## src/rtl/button_pulse_conditioner.sv

```systemverilog
// Conditions two bouncing pushbuttons into single-cycle "zero"/"one" pulses
// for a combination lock; simultaneous accepted presses are reported as conflict.
module button_pulse_conditioner #(
  parameter int unsigned DEBOUNCE_CYCLES = 4
) (
  input  logic clk,
  input  logic rst,
  input  logic btn_zero_raw,
  input  logic btn_one_raw,
  output logic zero,
  output logic one,
  output logic conflict,
  output logic busy
);

  typedef enum logic {
    RELEASED = 1'b0,
    HELD     = 1'b1
  } state_t;

  localparam logic [7:0] LIMIT = 8'(DEBOUNCE_CYCLES);

  // Channel 0 is the "0" button, channel 1 the "1" button.
  logic [1:0] raw;
  logic [1:0] sync1;
  logic [1:0] sync2;
  logic [1:0] press;
  logic [7:0] cnt [2];
  state_t     state [2];

  assign raw = {btn_one_raw, btn_zero_raw};

  always_ff @(posedge clk or posedge rst) begin
    if (rst) begin
      sync1 <= '0;
      sync2 <= '0;
    end else begin
      sync1 <= raw;
      sync2 <= sync1;
    end
  end

  // Level change is accepted on the edge where the counter would reach LIMIT;
  // only RELEASED->HELD raises a press event.
  always_ff @(posedge clk or posedge rst) begin
    if (rst) begin
      press <= '0;
      for (int unsigned i = 0; i < 2; i++) begin
        cnt[i]   <= '0;
        state[i] <= RELEASED;
      end
    end else begin
      press <= '0;
      for (int unsigned i = 0; i < 2; i++) begin
        if (sync2[i] == logic'(state[i])) begin
          cnt[i] <= '0;
        end else if (cnt[i] + 8'd1 == LIMIT) begin
          cnt[i] <= '0;
          if (state[i] == RELEASED) begin
            state[i] <= HELD;
            press[i] <= 1'b1;
          end else begin
            state[i] <= RELEASED;
          end
        end else begin
          cnt[i] <= cnt[i] + 8'd1;
        end
      end
    end
  end

  always_ff @(posedge clk or posedge rst) begin
    if (rst) begin
      zero     <= 1'b0;
      one      <= 1'b0;
      conflict <= 1'b0;
    end else begin
      zero     <= press[0] & ~press[1];
      one      <= press[1] & ~press[0];
      conflict <= press[0] & press[1];
    end
  end

  assign busy = (state[0] == HELD) | (state[1] == HELD);

endmodule

```

## config.mk

```make
export PLATFORM = asap7
export DESIGN_NAME = button_pulse_conditioner
export DESIGN_NICKNAME = d
export VERILOG_FILES = /design/src/rtl/button_pulse_conditioner.sv
export SDC_FILE = /design/constraint.sdc
export NUM_CORES = 1
export LEC_CHECK = 0
export ABC_AREA = 1
export BUFFER_PORTS_ARGS = -buffer_cell BUFx4_ASAP7_75t_R
export CORE_MARGIN = 1
export CORE_UTILIZATION = 54
export CORNER = BC
export DETAILED_ROUTE_END_ITERATION = 7
export HOLD_SLACK_MARGIN = 3.0
export PLACE_DENSITY = 0.8
export RECOVER_POWER = 25
export SLEW_MARGIN = 20
export SYNTH_ARGS = -nofsm -noshare
export SYNTH_HDL_FRONTEND = slang
export SYNTH_SLANG_ARGS = --single-unit
```

## constraint.sdc

```tcl
# times in ps, capacitances in fF
create_clock -name clk -period 165 [get_ports clk]
set_input_delay 33 -clock clk [delete_from_list [all_inputs] [get_ports clk]]
set_output_delay 33 -clock clk [all_outputs]
set_load 3 [all_outputs]
```

==> flow_metrics.env, run 1 <==
export IMPL_outcome="finished with violations"
export IMPL_violations="negative setup slack"
export IMPL_syn_area_um2=21.2
export IMPL_required_ps=192
export IMPL_dp_cells=235
export IMPL_synth_area_per_cell_um2=0.154
export IMPL_ir_drop_v=0.00723
export IMPL_grt_use_total_pct=5.95
export IMPL_ys_ff_latch=27
export IMPL_htreeDepth=1
export IMPL_hpwlAfterDp_um=233
export IMPL_critPathLaunchType="flop"
export IMPL_critPathKind="reg2reg"
export IMPL_grt_max_degree=28
export IMPL_fin_util_pct=74.0
export IMPL_fmax_mhz=5880
export IMPL_pin_count=8
export IMPL_grt_first_pass_wirelength_um=528
export IMPL_synth_area_leaders="DFFASRHQNx1 48%, NAND2x1 6.2%, NAND2x2 6.2%, NOR2x1 5.8%, INVx1 4.3%"
export IMPL_nNetsFinal=211
export IMPL_clockRootBuffer="BUFx2"
export IMPL_cts_sinks=27
export IMPL_vias_per_cell=5.27
export IMPL_clock_skew_ps=2.45
export IMPL_postLayoutCellArea_um2=27.3
export IMPL_die_h_um=8.26
export IMPL_wl_m4_um=26
export IMPL_post_drt_wl_per_cell_um=1.19
export IMPL_fillCellCount=185
export IMPL_die_area_um2=68.3
export IMPL_cts_buffers=3
export IMPL_drt_total_wl_um=298
export IMPL_maxCapViolCount=0
export IMPL_grt_pass1_vias=1253
export IMPL_drc=0
export IMPL_diodes=0
export IMPL_ys_seq_area_share_pct=48.3
export IMPL_cts_tree="built"
export IMPL_ys_types=23
export IMPL_gp_congestion=0.486
export IMPL_port_buffers=7
export IMPL_crit_arrival_ps=197
export IMPL_rows=22
export IMPL_dpl_instance_area_um2=26.0
export IMPL_leakage_uw=0.0149
export IMPL_routed_via_count=1317
export IMPL_slew_headroom_pct=73.3
export IMPL_ys_warn_count=1
export IMPL_worst_slew_pin_slew_ps=85.5
export IMPL_detail_route_antenna_nets=0
export IMPL_grt_setup_unrepaired="true"
export IMPL_clk_pin_slew_ps=31
export IMPL_initial_core_util_pct=57.4
export IMPL_endpoint_kind="flop"
export IMPL_period_share_pct=103
export IMPL_pre_cts_ws_ps=-5.63
export IMPL_cp_max_fo=3
export IMPL_syn2layout_area_growth_pct=28.8
export IMPL_fp_coreArea_um2=36.9
export IMPL_final_max_slew_viol_count=0
export IMPL_yosysTopAreaCellShare_pct=48.3
export IMPL_drt_initial_drc_count=24
export IMPL_wl_m2_um=110
export IMPL_yosysTopAreaCell="DFFASRHQNx1"
export IMPL_die_width_um=8.26
export IMPL_power_density_mw_per_mm2=23700
export IMPL_period_minus_slack_ps=170
export IMPL_regArea_um2=10.2
export IMPL_drive_above_1_share_pct=37.9
export IMPL_multi_input_area_um2=9.72
export IMPL_instances_no_fill=250
export IMPL_hp_class="in2reg"
export IMPL_setup_ws_ps=-5.01
export IMPL_syn_inst=138
export IMPL_wl_m3_um=156
export IMPL_clk_latency_ps=36
export IMPL_holdWs_ps=7.98
export IMPL_hold_viol=0
export IMPL_cts_buffer_depth=2
export IMPL_setup_viol=5
export IMPL_firstDrtPassIters=2
export IMPL_gr_total_overflow=0
power by group:
group	internal [µW]	switching, µW
clock network	32.6	68.8
logic	136	150
registers	220	38.5
registers in the layout, summed over array words and instances, names as in the netlist:
register,flops
state,2
sync1,2
one,1
press,2
cnt,16
zero,1
conflict,1
sync2,2
cell type report:
| class | count | share of cell area (%) |
|---|---|---|
| timing repair buffer | 39 | 12.7 |
| tie | 27 | 4.33 |
| sequential | 27 | 37.5 |
| inverter | 24 | 4.01 |
| clock buffer | 4 | 1.07 |
| tap | 44 | 4.70 |
| multi-input combinational | 85 | 35.6 |
synthesized netlist by cell type:
library cell,count
OR4x1,1
NOR2x1,14
AND4x1,1
NOR2x2,5
INVx1,21
TIEHIx1,1
INVx2,3
NOR3x1,3
OR2x2,2
XNOR2x2,3
AOI21x1,3
DFFASRHQNx1,27
AND2x4,2
NAND3x2,1
OAI21x1,5
NAND3x1,3
NAND2x1,15
OA21x2,2
NAND2x2,9
XOR2x2,2
AND3x1,9
BUFx6f,1
AND2x2,5
routing by layer:
| layer | GRT usage, % | up-vias | share of wire [%] |
|---|---|---|---|
| M1 | - | 525 | - |
| M2 | 12.7 | 738 | 37 |
| M3 | 12.6 | 49 | 52 |
| M4 | 1.66 | 5 | 8.7 |
| M5 | 1.93 | 0 | 1.7 |
| M6 | 0 | 0 | 0 |
| M7 | 0 | - | 0 |
worst max-delay path: stages (launching register included):
cell and delay, ps:
DFFASRHQNx1 55, NOR2x1 19, NAND3x1 21, XNOR2x2 32, NAND3x1 16, AND2x4 16
metrics by stage:
stage	total power, µW	setup TNS (ps)
6_report	646	-15.4
3_5_place_dp	547	-12.8
2_1_floorplan	463	-15.8
4_1_cts	648	-14.0
3_3_place_gp	542	-1.95
5_1_grt	670	-35.7
kinds of logic (layout without fill, tap and decap cells):
| logic type | Yosys count | in the layout | share of synthesized area, % |
|---|---|---|---|
| compound gates | 10 | 10 | 5.37 |
| xor+xnor | 5 | 5 | 3.79 |
| buf+inv | 25 | 67 | 5.85 |
| flops | 27 | 27 | 48.3 |
| other cells | 1 | 27 | 0.206 |
| simple gates | 70 | 70 | 36.5 |
layout by cell type, fill, tap and decap left out, drive strengths merged:
| cell type | count |
|---|---|
| NAND2 | 24 |
| NOR3 | 3 |
| OA21 | 2 |
| AND2 | 7 |
| TIEHI | 27 |
| INV | 24 |
| BUF | 43 |
| OAI21 | 5 |
| NAND3 | 4 |
| OR4 | 1 |
| DFFASRHQN | 27 |
| AND4 | 1 |
| XOR2 | 2 |
| AND3 | 9 |
| NOR2 | 19 |
| AOI21 | 3 |
| XNOR2 | 3 |
| OR2 | 2 |
what timing repair did:
item | 4_1_cts | 5_1_grt
setup buffers | 6 | 4
pin swaps | 10 | 7
hold buffers | 2 | 0
resized for setup | 0 | 1
endpoints found under the setup margin | 6 | 7
endpoints found under the hold margin | 2 | 0
worst paths after layout:
check	end	cells after the start	start	slack, ps
worst max-delay path	cnt[10]	5	cnt[11]	-5
worst min-delay path	sync1[0]	2	btn_zero_raw	8
worst max register to register	cnt[10]	5	cnt[11]	-5
max in group asynchronous	cnt[14]	3	rst	119
worst min register to register	sync2[0]	1	sync1[0]	33
min in group asynchronous	cnt[3]	3	rst	24
(Power assumes the default switching activity.)
==> run 2: changes to the inputs <==
- TNS_END_PERCENT: unset -> 1
==> run 2 against run 1 <==
Compared with the run above: the flow still finishes with violations (negative setup slack); sequential share of layout area is 0.99 points higher; hold slack worse by 0.11 ps; design area is 2.6% lower; clock power hardly changed; critical path type unchanged.
==> flow_metrics.env, run 2 (synthesis gave the netlist of run 1 again) <==
export IMPL_outcome="finished with violations"
export IMPL_violations="negative setup slack"
export IMPL_postCtsResizedCells=0
export IMPL_regArea_um2=10.2
export IMPL_leakage_uw=0.0138
export IMPL_critPathLaunchType="flop"
export IMPL_drc=0
export IMPL_wl_m3_um=155
export IMPL_ir_drop_v=0.00722
export IMPL_endpoint_kind="flop"
export IMPL_gp_congestion=0.486
export IMPL_rows=22
export IMPL_power_density_mw_per_mm2=24400
export IMPL_instances_no_fill=242
export IMPL_cts_sinks=27
export IMPL_pin_count=8
export IMPL_wl_m4_um=23
export IMPL_layout_common_cells="27 x DFFASRHQNx1, 27 x TIEHIx1, 21 x INVx1"
export IMPL_routed_via_count=1264
export IMPL_detail_route_antenna_nets=0
export IMPL_largest_reg_flops=16
export IMPL_maxCapViolCount=0
export IMPL_hold_viol=0
export IMPL_gr_total_overflow=0
export IMPL_r2r_setup_slack_ps=-4
export IMPL_clk_pin_slew_ps=31
export IMPL_grt_use_total_pct=5.88
export IMPL_cp_max_fo=4
export IMPL_fin_util_pct=72.1
export IMPL_largest_register="cnt"
export IMPL_post_drt_wl_per_cell_um=1.20
export IMPL_required_ps=192
export IMPL_whs_path_depth=2
export IMPL_diodes=0
export IMPL_crit_arrival_ps=196
export IMPL_port_buffers=7
export IMPL_firstDrtPassIters=2
export IMPL_vias_per_cell=5.22
export IMPL_drt_initial_drc_count=13
export IMPL_fillCellCount=186
export IMPL_critPathKind="reg2reg"
export IMPL_regToRegEndpoint="state[1]"
export IMPL_fp_coreArea_um2=36.9
export IMPL_clock_skew_ps=2.71
export IMPL_holdWs_ps=7.87
export IMPL_dp_cells=236
export IMPL_multi_input_area_um2=9.67
export IMPL_worstReg2RegStart="cnt[10]"
export IMPL_grt_setup_unrepaired="true"
export IMPL_period_share_pct=102
export IMPL_cts_buffers=3
export IMPL_final_max_slew_viol_count=0
export IMPL_grt_pass1_vias=1235
export IMPL_slew_headroom_pct=74.2
export IMPL_cts_setup_buffers=0
export IMPL_die_width_um=8.26
export IMPL_drt_total_wl_um=290
export IMPL_initial_core_util_pct=57.4
export IMPL_wl_m2_um=105
export IMPL_setup_ws_ps=-3.74
export IMPL_clk_latency_ps=37
export IMPL_htreeDepth=1
export IMPL_r2r_cells=6
export IMPL_hpwlAfterDp_um=242
export IMPL_cts_buffer_depth=2
export IMPL_setup_viol=3
export IMPL_grt_first_pass_wirelength_um=509
export IMPL_min_from="btn_zero_raw"
export IMPL_grt_max_degree=28
export IMPL_hp_class="in2reg"
export IMPL_clockRootBuffer="BUFx2"
export IMPL_period_minus_slack_ps=169
export IMPL_fmax_mhz=5930
export IMPL_drive_above_1_share_pct=34.8
export IMPL_die_h_um=8.26
export IMPL_die_area_um2=68.3
export IMPL_cts_tree="built"
export IMPL_worst_slew_pin_slew_ps=82.7
export IMPL_nNetsFinal=203
export IMPL_syn2layout_area_growth_pct=25.5
export IMPL_min_to="sync1[0]"
[run 2: how the worst max path moves through the flow]
stage,start,endpoint,slack (ps),cells past startpoint
final,cnt[10],state[1],-4,6
after global routing,cnt[10],state[1],-8,6
after CTS,cnt[11],state[1],-4,6
after detailed placement,cnt[1],state[0],-0.6,8
after global placement,cnt[1],state[0],2,8
after floorplan,cnt[8],cnt[10],-7,5
[run 2: layout make-up]
cell class	instances	area share, %
Clock buffer	4	1.10
Inverter	24	4.11
Multi-Input combinational cell	85	36.4
Sequential cell	27	38.5
Tap cell	44	4.83
Tie cell	27	4.44
Timing Repair Buffer	31	10.6
[run 2: power breakdown]
group	internal [µW]	switching (µW)
registers	220	38.8
clock network	32.7	69.6
logic	138	150
[run 2: worst max-delay path, cell delays in order (launching register included)]
cell	delay, ps
DFFASRHQNx1	53
NOR2x1	18
NAND3x1	21
XNOR2x2	32
NAND2x1	12
OAI21x1	11
NAND2x2	10
[run 2: through the flow]
step                total power, µW  setup TNS (ps)  cell area (µm²)  setup WS (ps)
floorplan                       466           -20.0             22.3          -6.86
global placement                547               0             26.2           2.04
detailed placement              552           -1.38             26.2         -0.574
CTS                             652           -9.60             26.6          -3.53
global route                    671           -30.8             26.6          -8.28
finish                          648           -9.45             26.6          -3.74
[run 2: metal layers]
layer,global-route usage (%),vias up,part of all wire [%]
M3,12.1,44,53
M7,0,-,0
M6,0,0,0
M1,-,509,-
M4,1.78,4,7.9
M2,12.6,707,36
M5,2.32,0,2.1
[run 2: repair_timing]
| action | CTS | global route |
|---|---|---|
| endpoints found under the setup margin | 3 | 6 |
| endpoints found under the hold margin | 2 | 0 |
| pin swaps | 4 | 5 |
| hold buffers | 2 | 0 |
| gates cloned | 0 | 0 |
==> run 3: changes to the inputs <==
- BUFFER_PORTS_ARGS: -buffer_cell BUFx4_ASAP7_75t_R -> unset
- CORE_UTILIZATION: 54 -> 56
- CTS_CLUSTER_SIZE: unset -> 24
- DONT_BUFFER_PORTS: unset -> 1
- PLACE_DENSITY: 0.8 -> 0.81
==> run 3 against run 2 <==
Compared with the run above: clock skew rose by 0.68 ps; first-iteration DRC count rose by 15%; setup slack got worse by 3.0 ps; via count fell by 1.3%; core utilization rose by 1.7 points; combinational power fell by 1%; fmax fell by 1.7%; the flow still finishes with violations (negative setup slack); clock power barely moved; critical path depth did not move; sequential share of layout area fell by 0.23 points; critical endpoint unchanged; design area rose by 0.60%.
==> flow_metrics.env, run 3 (synthesis gave the netlist of run 1 again) <==
export IMPL_die_area_um2=66.4
export IMPL_maxCapViolCount=0
export IMPL_hp_class="in2reg"
export IMPL_pin_count=8
export IMPL_hold_viol=0
export IMPL_detail_route_antenna_nets=0
export IMPL_grt_use_total_pct=6.52
export IMPL_clock_skew_ps=3.38
export IMPL_clockRootBuffer="BUFx2"
export IMPL_leakage_uw=0.0140
export IMPL_fin_util_pct=73.8
export IMPL_clk_latency_ps=37
export IMPL_critPathLaunchType="flop"
export IMPL_period_share_pct=104
export IMPL_crit_arrival_ps=196
export IMPL_grt_first_pass_wirelength_um=550
export IMPL_port_buffers=0
export IMPL_wl_m3_um=173
export IMPL_power_density_mw_per_mm2=24100
export IMPL_setup_viol=4
export IMPL_drt_initial_drc_count=15
export IMPL_rows=22
export IMPL_drc=0
export IMPL_wl_m4_um=20
export IMPL_critPathKind="reg2reg"
export IMPL_gp_congestion=0.475
export IMPL_drt_total_wl_um=319
export IMPL_cp_max_fo=4
export IMPL_final_max_slew_viol_count=0
export IMPL_dp_cells=228
export IMPL_cts_tree="built"
export IMPL_outcome="finished with violations"
export IMPL_gr_total_overflow=0
export IMPL_largest_register="cnt"
export IMPL_diodes=0
export IMPL_p_total_uw=646
export IMPL_fp_coreArea_um2=36.2
export IMPL_violations="negative setup slack"
export IMPL_cts_buffers=3
export IMPL_vias_per_cell=5.14
export IMPL_clk_pin_slew_ps=31
export IMPL_die_width_um=8.15
export IMPL_worst_slew_pin_slew_ps=82.4
export IMPL_instances_no_fill=243
export IMPL_grt_max_degree=28
export IMPL_syn2layout_area_growth_pct=26.2
export IMPL_post_drt_wl_per_cell_um=1.31
export IMPL_ir_drop_v=0.00690
export IMPL_layout_common_cells="27 x DFFASRHQNx1, 27 x TIEHIx1, 23 x BUFx3"
export IMPL_largest_reg_flops=16
export IMPL_nNetsFinal=204
export IMPL_fmax_mhz=5820
export IMPL_die_h_um=8.15
export IMPL_period_minus_slack_ps=172
export IMPL_required_ps=189
export IMPL_cts_sinks=27
export IMPL_drive_above_1_share_pct=36.7
export IMPL_slew_headroom_pct=74.2
export IMPL_setup_ws_ps=-6.69
export IMPL_grt_setup_unrepaired="true"
export IMPL_routed_via_count=1248
export IMPL_firstDrtPassIters=3
export IMPL_wl_m2_um=119
export IMPL_initial_core_util_pct=58.4
export IMPL_cts_buffer_depth=2
export IMPL_endpoint_kind="flop"
export IMPL_hpwlAfterDp_um=239
export IMPL_htreeDepth=1
export IMPL_grt_pass1_vias=1235
run 3: final timing paths:
kind	start	to	slack, ps	cells past startpoint
max	cnt[9]	state[1]	-7	6
min	btn_zero_raw	sync1[0]	15	3
max reg2reg	cnt[9]	state[1]	-7	6
min reg2reg	sync1[0]	sync2[0]	30	1
max in group asynchronous	rst	cnt[15]	125	3
min in group asynchronous	rst	one	20	3
run 3: metrics by stage:
step	instance area, µm²	hold WS [ps]	setup TNS, ps	setup WS, ps
global route	26.7	13.2	-53.9	-11.8
detailed placement	25.4	23.1	-18.8	-9.16
finish	26.7	15.2	-17.4	-6.69
CTS	26.4	14.4	-17.4	-6.08
global placement	25.4	23.1	-8.16	-4.09
floorplan	22.3	23.0	-20.0	-6.86
run 3: final cells by class:
cell class / instances / area (µm²)
Sequential cell: 27 / 10.2
Multi-Input combinational cell: 85 / 9.91
Fill cell: 178 / 9.51
Timing Repair Buffer: 32 / 2.74
Tap cell: 44 / 1.28
Tie cell: 27 / 1.18
Inverter: 24 / 1.09
Clock buffer: 4 / 0.292
run 3: worst max-delay path, stage by stage (launching register included):
cell         delay (ps)
DFFASRHQNx1          53
NOR2x2               20
NAND3x2              21
XNOR2x2              32
NAND2x1              11
OAI21x1              11
NAND2x2               9
run 3: power breakdown:
group          leakage [µW]  switching [µW]  internal [µW]
Clock              0.000174            70.1           32.7
Sequential          0.00284            39.1            220
Combinational        0.0110             153            131
Total                0.0140             262            383
run 3: repair_timing:
action                     4_1_cts  5_1_grt
setup endpoints to repair        5        7
setup buffers                    3        1
resized for setup                0        3
pin swaps                        8        6
hold buffers                     7        0
hold endpoints to repair        23        0
run 3: per-layer routing:
| layer | vias to the layer above | global-route usage (%) | part of all wire, % |
|---|---|---|---|
| M2 | 690 | 14.3 | 37 |
| M7 | - | 0 | 0 |
| M5 | 0 | 1.95 | 1.6 |
| M4 | 5 | 1.36 | 6.3 |
| M1 | 510 | - | - |
| M3 | 43 | 14.1 | 54 |
| M6 | 0 | 0 | 0 |
